$ cat src/rtl/vga_paddle_ctrl.sv
// Paddle controller for a VGA scan: buttons steer a horizontal bar, position updates once per frame tick.
// Optional macro PADDLE_ACCEL_EN enables speed ramping from STEP_MIN to STEP_MAX while a direction is held.
module vga_paddle_ctrl #(
    parameter int BAR_WIDTH   = 64,
    parameter int BAR_TOP     = 470,
    parameter int BAR_BOTTOM  = 475,
    parameter int MAX_X       = 640,
    parameter int TICK_Y      = 481,
    parameter int STEP_MIN    = 2,
    parameter int STEP_MAX    = 8,
    parameter int RAMP_FRAMES = 8
) (
    input  logic       clock,
    input  logic       reset,
    input  logic [9:0] pixel_x,
    input  logic [9:0] pixel_y,
    input  logic       btn_l_n,
    input  logic       btn_r_n,
    input  logic       enable,
    output logic       bar_pix,
    output logic [9:0] bar_left,
    output logic [9:0] bar_right,
    output logic       moving
);

    typedef enum logic [1:0] {IDLE, RAMP, CRUISE} state_t;
    typedef enum logic [1:0] {DIR_NONE, DIR_LEFT, DIR_RIGHT} dir_t;

    localparam logic [10:0] LIMIT_R    = 11'(MAX_X - BAR_WIDTH);
    localparam logic [9:0]  CENTER     = 10'((MAX_X - BAR_WIDTH) / 2);
    localparam logic [9:0]  WIDTH_M1   = 10'(BAR_WIDTH - 1);
    localparam logic [9:0]  ROW_TOP    = 10'(BAR_TOP);
    localparam logic [9:0]  ROW_BOTTOM = 10'(BAR_BOTTOM);
    localparam logic [9:0]  ROW_TICK   = 10'(TICK_Y);
    localparam logic [10:0] STEP_MIN_W = 11'(STEP_MIN);
    localparam logic [10:0] STEP_MAX_W = 11'(STEP_MAX);
    localparam logic [7:0]  CNT_LAST   = 8'(RAMP_FRAMES - 1);

    // Clamped move in 11-bit arithmetic so underflow/overflow never wraps.
    function automatic logic [9:0] moveBar(input logic [9:0] pos, input logic [10:0] stepSize,
                                           input dir_t dir);
        logic [10:0] wide;
        wide = {1'b0, pos};
        moveBar = pos;
        if (dir == DIR_LEFT) begin
            if (wide < stepSize) moveBar = '0;
            else                 moveBar = 10'(wide - stepSize);
        end else if (dir == DIR_RIGHT) begin
            if (wide + stepSize > LIMIT_R) moveBar = LIMIT_R[9:0];
            else                           moveBar = 10'(wide + stepSize);
        end
    endfunction

    logic   btnLMeta_p0, btnLSync_p1, btnRMeta_p0, btnRSync_p1;
    logic   cond, condQ, tick;
    dir_t   dirNow, curDir, dirNext;
    state_t state, stateNext;
    logic [10:0] step, stepNext, moveStep;
    logic [7:0]  rampCnt, cntNext;
    logic [9:0]  leftNext;
    dir_t        moveDir;

    // Stage p0/p1: two-flop synchronizers, released (high) out of reset
    always_ff @(posedge clock or posedge reset) begin
        if (reset) begin
            btnLMeta_p0 <= 1'b1;
            btnLSync_p1 <= 1'b1;
            btnRMeta_p0 <= 1'b1;
            btnRSync_p1 <= 1'b1;
        end else begin
            btnLMeta_p0 <= btn_l_n;
            btnLSync_p1 <= btnLMeta_p0;
            btnRMeta_p0 <= btn_r_n;
            btnRSync_p1 <= btnRMeta_p0;
        end
    end

    assign cond = (pixel_y == ROW_TICK) && (pixel_x == 10'd0);
    assign tick = cond && !condQ;

    always_ff @(posedge clock or posedge reset) begin
        if (reset) condQ <= 1'b0;
        else       condQ <= cond;
    end

    always_comb begin
        dirNow = DIR_NONE;
        if (!btnLSync_p1 && btnRSync_p1)      dirNow = DIR_LEFT;
        else if (btnLSync_p1 && !btnRSync_p1) dirNow = DIR_RIGHT;
    end

    always_comb begin
        stateNext = state;
        dirNext   = curDir;
        stepNext  = step;
        cntNext   = rampCnt;
        moveStep  = STEP_MIN_W;
        moveDir   = DIR_NONE;
        if (!enable) begin
            stateNext = IDLE;
        end else if (tick) begin
            case (state)
                IDLE: begin
                    if (dirNow != DIR_NONE) begin
                        stateNext = RAMP;
                        dirNext   = dirNow;
                        stepNext  = STEP_MIN_W;
                        cntNext   = '0;
                        moveDir   = dirNow;
                    end
                end
                RAMP, CRUISE: begin
                    if (dirNow == DIR_NONE) begin
                        stateNext = IDLE;
                    end else if (dirNow != curDir) begin
                        stateNext = RAMP;
                        dirNext   = dirNow;
                        stepNext  = STEP_MIN_W;
                        cntNext   = '0;
                        moveDir   = dirNow;
                    end else if (state == CRUISE) begin
                        moveDir  = curDir;
                        moveStep = STEP_MAX_W;
                    end else begin
                        moveDir  = curDir;
                        moveStep = step;
                        if (rampCnt + 8'd1 == CNT_LAST) begin
                            cntNext = '0;
`ifdef PADDLE_ACCEL_EN
                            stepNext = step + 11'd1;
                            if (step + 11'd1 == STEP_MAX_W) stateNext = CRUISE;
`endif
                        end else begin
                            cntNext = rampCnt + 8'd1;
                        end
                    end
                end
                default: stateNext = IDLE;
            endcase
        end
        // A move clamped at a wall still commits the state/counter updates above.
        leftNext = moveBar(bar_left, moveStep, moveDir);
    end

    // Stage p1: state and position registers, new position visible one clock after the tick edge
    always_ff @(posedge clock or posedge reset) begin
        if (reset) begin
            state    <= IDLE;
            curDir   <= DIR_NONE;
            step     <= STEP_MIN_W;
            rampCnt  <= '0;
            bar_left <= CENTER;
        end else begin
            state    <= stateNext;
            curDir   <= dirNext;
            step     <= stepNext;
            rampCnt  <= cntNext;
            bar_left <= leftNext;
        end
    end

    assign bar_right = bar_left + WIDTH_M1;
    assign moving    = (state != IDLE);
    assign bar_pix   = (pixel_x >= bar_left) && (pixel_x <= bar_right) &&
                       (pixel_y >= ROW_TOP) && (pixel_y <= ROW_BOTTOM);

endmodule

$ cat config.mk
export PLATFORM = ihp-sg13g2
export DESIGN_NAME = vga_paddle_ctrl
export DESIGN_NICKNAME = d
export VERILOG_FILES = /design/src/rtl/vga_paddle_ctrl.sv
export SDC_FILE = /design/constraint.sdc
export NUM_CORES = 1
export LEC_CHECK = 0
export ABC_CLOCK_PERIOD_IN_PS = 2300
export BUFFER_PORTS_ARGS = -buffer_cell sg13g2_buf_2
export CAP_MARGIN = 20
export CORE_ASPECT_RATIO = 1.75
export CORE_MARGIN = 30
export CORE_UTILIZATION = 40
export DETAILED_ROUTE_END_ITERATION = 10
export GPL_ROUTABILITY_DRIVEN = 1
export GPL_TIMING_DRIVEN = 1
export SETUP_SLACK_MARGIN = 0.05
export SLEW_MARGIN = 20
export SYNTH_ARGS = -nofsm -noshare
export SYNTH_HDL_FRONTEND = slang
export SYNTH_SLANG_ARGS = --single-unit
$ cat constraint.sdc
create_clock -name clock -period 2.3 [get_ports clock]
set_clock_uncertainty 0.15 [all_clocks]
set_input_delay 0 -clock clock [delete_from_list [all_inputs] [get_ports clock]]
set_output_delay 0 -clock clock [all_outputs]
set_load 0.005 [all_outputs]
==> impl_metrics.env, run 1 <==
export IMPL_cts_buffers=5
export IMPL_antenna_found_initial=0
export IMPL_ys_seq_area_frac=0.2633
export IMPL_r2r_cells=8
export IMPL_critPathBufInv=2
export IMPL_final_cell_area_um2=3317
export IMPL_syn_inst=230
export IMPL_h_tree_depth=2
export IMPL_synth_nets=255
export IMPL_die_h_um=170.5
export IMPL_final_util=0.4812
export IMPL_crit_slowest_cell="nor4_2"
export IMPL_cts_tree="done"
export IMPL_holdBufCountCts=7
export IMPL_fin_nets=313
export IMPL_setup_tns_ns=0
export IMPL_min_path_type="reg -> reg"
export IMPL_cpPeakStageDelay_ns=0.24
export IMPL_synth_comb_area_leader="simple AND/OR/NAND/NOR gates"
export IMPL_drv_fanout=0
export IMPL_overflow=0
export IMPL_drc=0
export IMPL_wl_mm=7.454
export IMPL_total_power_mw=0.5520
export IMPL_die_w_um=123.1
export IMPL_cts_root_buf="buf_4"
export IMPL_ys_seq_elements=15
export IMPL_drive_gt1_frac=0.1882
export IMPL_synth_area_per_cell_um2=12.13
export IMPL_start_util=0.4048
export IMPL_grt_first_pass_wirelength_mm=11.15
export IMPL_postCtsSetupBuffers=0
export IMPL_fin_crit_sh=0.8093
export IMPL_fillers=477
export IMPL_clock_latency_ns=0.18
export IMPL_crit_end="bar_pix"
export IMPL_path_delay_family="compound AO/OA/AOI/OAI gates"
export IMPL_powerDensity_nw_per_um2=166.4
export IMPL_path_clk_slew_ns=0.04
export IMPL_drv_slew=0
export IMPL_cp_depth=9
export IMPL_r2r_setup_slack_ns=0.54
export IMPL_place_congestion=0.5324
export IMPL_status="finished clean"
export IMPL_ios=47
export IMPL_max_freq_ghz=0.5372
export IMPL_drtPass1Iterations=4
export IMPL_ys_warn_count=1
export IMPL_antenna_left=0
export IMPL_clockBufferDepth=2
export IMPL_startpoint="bar_left[1]"
export IMPL_post_cts_resized=0
export IMPL_tightest_slew_ns=0.3196
export IMPL_timing_rr_start="bar_left[1]"
export IMPL_synth_compound_area_frac=0.2197
export IMPL_core_um2=6893
export IMPL_grt_max_degree=9
export IMPL_drt_iter0_markers=178
export IMPL_layout_min_cycle_time_ns=1.861
export IMPL_placed_area_um2=3124
export IMPL_track_usage=0.04831
export IMPL_crit_chain="nor4_2 -> buf_1 -> mux2_2 -> o21ai_1 -> o21ai_1 -> a22oi_1 -> a21o_1 -> a221oi_1 -> buf_2"
export IMPL_synth_mux_area_fraction=0.01366
export IMPL_p_leak_nw=227.8
export IMPL_synth_largest_area_cell="dfrbpq_1"
export IMPL_clock_sinks=15
export IMPL_area_growth_pct=18.86
export IMPL_hold_viol_final=0
export IMPL_netlist_area_leader_share=0.2633
export IMPL_syn_area_um2=2791
export IMPL_vias_per_cell=6.366
export IMPL_cap_violations=0
export IMPL_grt_pass1_vias=1651
export IMPL_critical_path_required_ns=2.15
export IMPL_ir_drop_mv=1.348
export IMPL_rsz0062_at_grt="false"
export IMPL_detail_route_wl_per_cell_um=25.97
export IMPL_tap_cells=0
export IMPL_synth_xor_xnor_area_share=0.04162
export IMPL_antennaDiodeCount=0
export IMPL_crit_top_cell="o21ai_1"
export IMPL_synth_simple_area_share=0.3602
export IMPL_place_hpwl_mm=6.119
export IMPL_worstSetupPathType="reg -> out"
export IMPL_relSlewSlack=0.8725
export IMPL_setup_viol=0
export IMPL_worstPathArrival_ns=1.71
export IMPL_cp_start_kind="register"
export IMPL_synth_distinct_cells=34
export IMPL_rows=29
export IMPL_crit_fanout=7
export IMPL_synth_area_leaders="dfrbpq_1, o21ai_1, nor2_1"
export IMPL_numPortBuffers=44
export IMPL_num_vias=1827
export IMPL_die_area_um2=20990
export IMPL_crit_path_end_kind="output pin"
export IMPL_r2r_end="bar_left[2]"
## sequential cells by signal, summed over array words and instances, names as in the netlist
| signal | cells |
|---|---|
| bar_left | 9 |
| btnLSync_p1 | 1 |
| condQ | 1 |
| state | 1 |
| btnRMeta_p0 | 1 |
| btnRSync_p1 | 1 |
| btnLMeta_p0 | 1 |
## power by group
part	internal (mW)	total, mW	switching (mW)
Clock	0.0810	0.151	0.0696
Sequential	0.343	0.344	0.00109
Combinational	0.0284	0.0571	0.0287
## cell usage after synthesis
| cell type | number |
|---|---|
| buf_4 | 2 |
| a21o_1 | 6 |
| nand3b_1 | 2 |
| nand4_1 | 4 |
| and2_1 | 8 |
| xnor2_1 | 7 |
| and3_1 | 2 |
| tielo | 1 |
| xor2_1 | 1 |
| nand3_1 | 10 |
| tiehi | 1 |
| dfrbpq_1 | 15 |
| mux2_1 | 1 |
| nand2_1 | 16 |
| nor4_2 | 2 |
| a221oi_1 | 7 |
| a22oi_1 | 5 |
| nor2_1 | 23 |
| mux2_2 | 1 |
| inv_1 | 20 |
| or3_1 | 1 |
| nor3_1 | 6 |
| buf_2 | 1 |
| nand2b_1 | 12 |
| nand2_2 | 1 |
| or2_1 | 6 |
| a21oi_1 | 17 |
| or4_1 | 1 |
| o21ai_1 | 25 |
| buf_8 | 3 |
| or2_2 | 1 |
| buf_1 | 7 |
| nor4_1 | 10 |
| nor2b_1 | 5 |
## metrics by stage
step / setup WS [ns] / instances / hold WS (ns)
3_5_place_dp: 0.5683 / 274 / -0.03869
6_report: 0.4386 / 287 / 0.04452
5_1_grt: 0.3210 / 287 / 0.05360
3_3_place_gp: 0.5727 / 274 / -0.04136
2_1_floorplan: 0.6249 / 230 / -0.09916
4_1_cts: 0.4170 / 287 / 0.04809
## area by class of cell
class                      count  area (um^2)  area share
multi-input combinational    180         1773      0.5345
sequential                    15        734.8      0.2216
timing repair buffer          64        607.8      0.1833
inverter                      20        108.9     0.03282
clock buffer                   5        72.58     0.02188
tie                            2        14.52    0.004376
clock inverter                 1        5.443    0.001641
## how the worst min path moves through the flow
stage                     start          end  slack (ns)  cells past startpoint
floorplan               btn_l_n  btnLMeta_p0        -0.1                      1
global placement        btn_l_n  btnLMeta_p0       -0.04                      2
detailed placement      btn_l_n  btnLMeta_p0       -0.04                      2
CTS                 btnLMeta_p0  btnLSync_p1        0.05                      0
global route        btnLMeta_p0  btnLSync_p1        0.05                      0
finish              btnLMeta_p0  btnLSync_p1        0.04                      0
## cell usage in the layout (no fill, tap or decap), types with 2 or more instances in the layout
cell type	synthesis	layout
o21ai_1	25	25
nand4_1	4	4
a22oi_1	5	5
a21o_1	6	6
buf_4	2	5
nand2b_1	12	12
and2_1	8	8
dlygate4sd3_1	0	7
a221oi_1	7	7
nor4_2	2	2
buf_1	7	13
buf_2	1	44
a21oi_1	17	17
nor3_1	6	6
nor2_1	23	23
or2_1	6	6
nand3b_1	2	2
and3_1	2	2
nand3_1	10	10
nor2b_1	5	5
nand2_1	16	16
nor4_1	10	10
xnor2_1	7	7
inv_1	20	21
dfrbpq_1	15	15
## routing by layer
layer	up-vias	GRT usage	wire, um
Metal1	929	-	-
Metal2	835	0.1421	4137
Metal3	63	0.06061	2881
Metal4	0	0.002017	435
Metal5	-	0	0
## logic make-up (layout without fill, tap and decap cells)
logic type      count (synthesis)  count (layout)
compound gates                 60              60
xor+xnor                        8               8
buf+inv                        33              90
flops                          15              15
mux                             2               2
other cells                     2               2
simple gates                  110             110
(Power assumes the default switching activity.)
==> run 2: changes to the inputs <==
--- a/config.mk
+++ b/config.mk
@@ -5,7 +5,7 @@
 export SDC_FILE = /design/constraint.sdc
 export NUM_CORES = 1
 export LEC_CHECK = 0
-export ABC_CLOCK_PERIOD_IN_PS = 2300
+export ABC_CLOCK_PERIOD_IN_PS = 1700
 export BUFFER_PORTS_ARGS = -buffer_cell sg13g2_buf_2
 export CAP_MARGIN = 20
 export CORE_ASPECT_RATIO = 1.75
@@ -14,6 +14,7 @@
 export DETAILED_ROUTE_END_ITERATION = 10
 export GPL_ROUTABILITY_DRIVEN = 1
 export GPL_TIMING_DRIVEN = 1
+export PLACE_DENSITY = 0.65
 export SETUP_SLACK_MARGIN = 0.05
 export SLEW_MARGIN = 20
 export SYNTH_ARGS = -nofsm -noshare
==> constraint.sdc (replaced) <==
create_clock -name clock -period 1.7 [get_ports clock]
set_clock_uncertainty 0.15 [all_clocks]
set_input_delay 0 -clock clock [delete_from_list [all_inputs] [get_ports clock]]
set_output_delay 0 -clock clock [all_outputs]
set_load 0.005 [all_outputs]
==> impl_metrics.env, run 2 (synthesized netlist as in run 1, its figures left out) <==
export IMPL_detail_route_wl_per_cell_um=25.17
export IMPL_wl_mm=7.777
export IMPL_drtPass1Iterations=4
export IMPL_min_from="btnLMeta_p0"
export IMPL_critical_path_required_ns=1.55
export IMPL_grt_first_pass_wirelength_mm=11.58
export IMPL_rows=29
export IMPL_hold_viol_final=0
export IMPL_area_growth_pct=26.14
export IMPL_dp_cells=284
export IMPL_clock_sinks=15
export IMPL_cp_start_kind="register"
export IMPL_holdWs_ns=0.04730
export IMPL_place_congestion=0.5290
export IMPL_final_cell_mix="buf_2, o21ai_1, buf_1"
export IMPL_crit_fanout=4
export IMPL_largest_register_ffs=9
export IMPL_post_place_ws_ns=0.08467
export IMPL_crit_path_end_kind="output pin"
export IMPL_final_cell_area_um2=3520
export IMPL_start_util=0.4048
export IMPL_rsz0062_at_grt="true"
export IMPL_drc=0
export IMPL_clock_latency_ns=0.19
export IMPL_num_vias=1914
export IMPL_fillers=445
export IMPL_min_path_type="reg -> reg"
export IMPL_path_clk_slew_ns=0.04
export IMPL_tightest_slew_ns=0.2373
export IMPL_worstSetupPathType="reg -> out"
export IMPL_fin_cells=309
export IMPL_worstPathArrival_ns=1.55
export IMPL_fin_crit_sh=0.9977
export IMPL_worst_slack_ns=0.003919
export IMPL_track_usage=0.04956
export IMPL_layout_min_cycle_time_ns=1.696
export IMPL_drive_gt1_frac=0.2298
export IMPL_startpoint="bar_left[1]"
export IMPL_cts_buffers=5
export IMPL_final_common_cell="buf_2"
export IMPL_fin_nets=333
export IMPL_wl_metal3_mm=2.906
export IMPL_top_register="bar_left"
export IMPL_drt_iter0_markers=136
export IMPL_antennaDiodeCount=0
export IMPL_max_freq_ghz=0.5896
export IMPL_timing_rr_start="bar_left[1]"
export IMPL_drv_slew=0
export IMPL_setup_tns_ns=0
export IMPL_cts_tree="done"
export IMPL_wl_metal2_mm=4.381
export IMPL_p_leak_nw=221.8
export IMPL_placed_area_um2=3202
export IMPL_antenna_found_initial=0
export IMPL_antenna_left=0
export IMPL_grt_max_degree=9
export IMPL_place_hpwl_mm=6.276
export IMPL_drv_fanout=0
export IMPL_ir_drop_mv=2.491
export IMPL_metal4WireLength_um=481
export IMPL_vias_per_cell=6.194
export IMPL_numPortBuffers=44
export IMPL_die_h_um=170.5
export IMPL_h_tree_depth=2
export IMPL_overflow=0
export IMPL_grt_pass1_vias=1762
export IMPL_setup_viol=0
export IMPL_cts_root_buf="buf_4"
export IMPL_tap_cells=0
export IMPL_relSlewSlack=0.9054
export IMPL_die_area_um2=20990
export IMPL_status="finished clean"
export IMPL_powerDensity_nw_per_um2=216.9
export IMPL_cap_violations=0
export IMPL_ios=47
export IMPL_clockBufferDepth=2
export IMPL_core_um2=6893
export IMPL_die_w_um=123.1
==> run 2: area by class of cell <==
type                    count  area (um^2)  area share
clock buffers               7        87.09     0.02474
clock inverters             1        5.443    0.001546
inverters                  20        108.9     0.03093
multi-input cells         180         1787      0.5077
flip-flops and latches     15        740.3      0.2103
tie cells                   2        14.52    0.004124
repair buffers             84        776.6      0.2206
==> run 2: repair_timing <==
action / CTS / global route
gates resized for setup: 5 / 8
setup endpoints to repair: 2 / 9
pin swaps: 4 / 5
setup buffers: 7 / 3
hold endpoints to repair: 5 / 0
gates cloned: 0 / 0
hold buffers: 7 / 0
==> run 2: power breakdown <==
part	switching (mW)	internal, mW
Combinational	0.0392	0.0375
Clock	0.0976	0.123
Sequential	0.00162	0.465
==> run 2: path summary, 6_finish.rpt <==
path,endpoint,slack (ns),depth (start not counted)
max,bar_pix,0.004,10
min,btnLSync_p1,0.05,0
max reg2reg,bar_left[2],0.13,10
min reg2reg,btnLSync_p1,0.05,0
max in group asynchronous,bar_left[8],1.05,3
min in group asynchronous,bar_left[4],0.06,2
==> run 2: critical path: stages (launching register included) <==
cell	delay, ns
dfrbpq_2	0.19
nor4_2	0.16
buf_1	0.10
buf_2	0.09
mux2_2	0.11
o21ai_1	0.05
o21ai_1	0.16
a22oi_1	0.12
a21o_1	0.14
a221oi_1	0.13
buf_2	0.11
==> run 2: routing by layer <==
layer	track usage	vias up	part of all wire
Metal2	0.1430	872	0.56
Metal3	0.06227	72	0.37
Metal5	0	-	0.00090
Metal1	-	968	-
Metal4	0.004705	2	0.062
==> run 2: stage by stage <==
| step | total power [mW] | util |
|---|---|---|
| 2_1_floorplan | 0.5033 | - |
| 3_3_place_gp | 0.5399 | 0.4646 |
| 3_5_place_dp | 0.5407 | 0.4646 |
| 4_1_cts | 0.7683 | 0.5043 |
| 5_1_grt | 0.7932 | 0.5107 |
| 6_report | 0.7635 | 0.5107 |
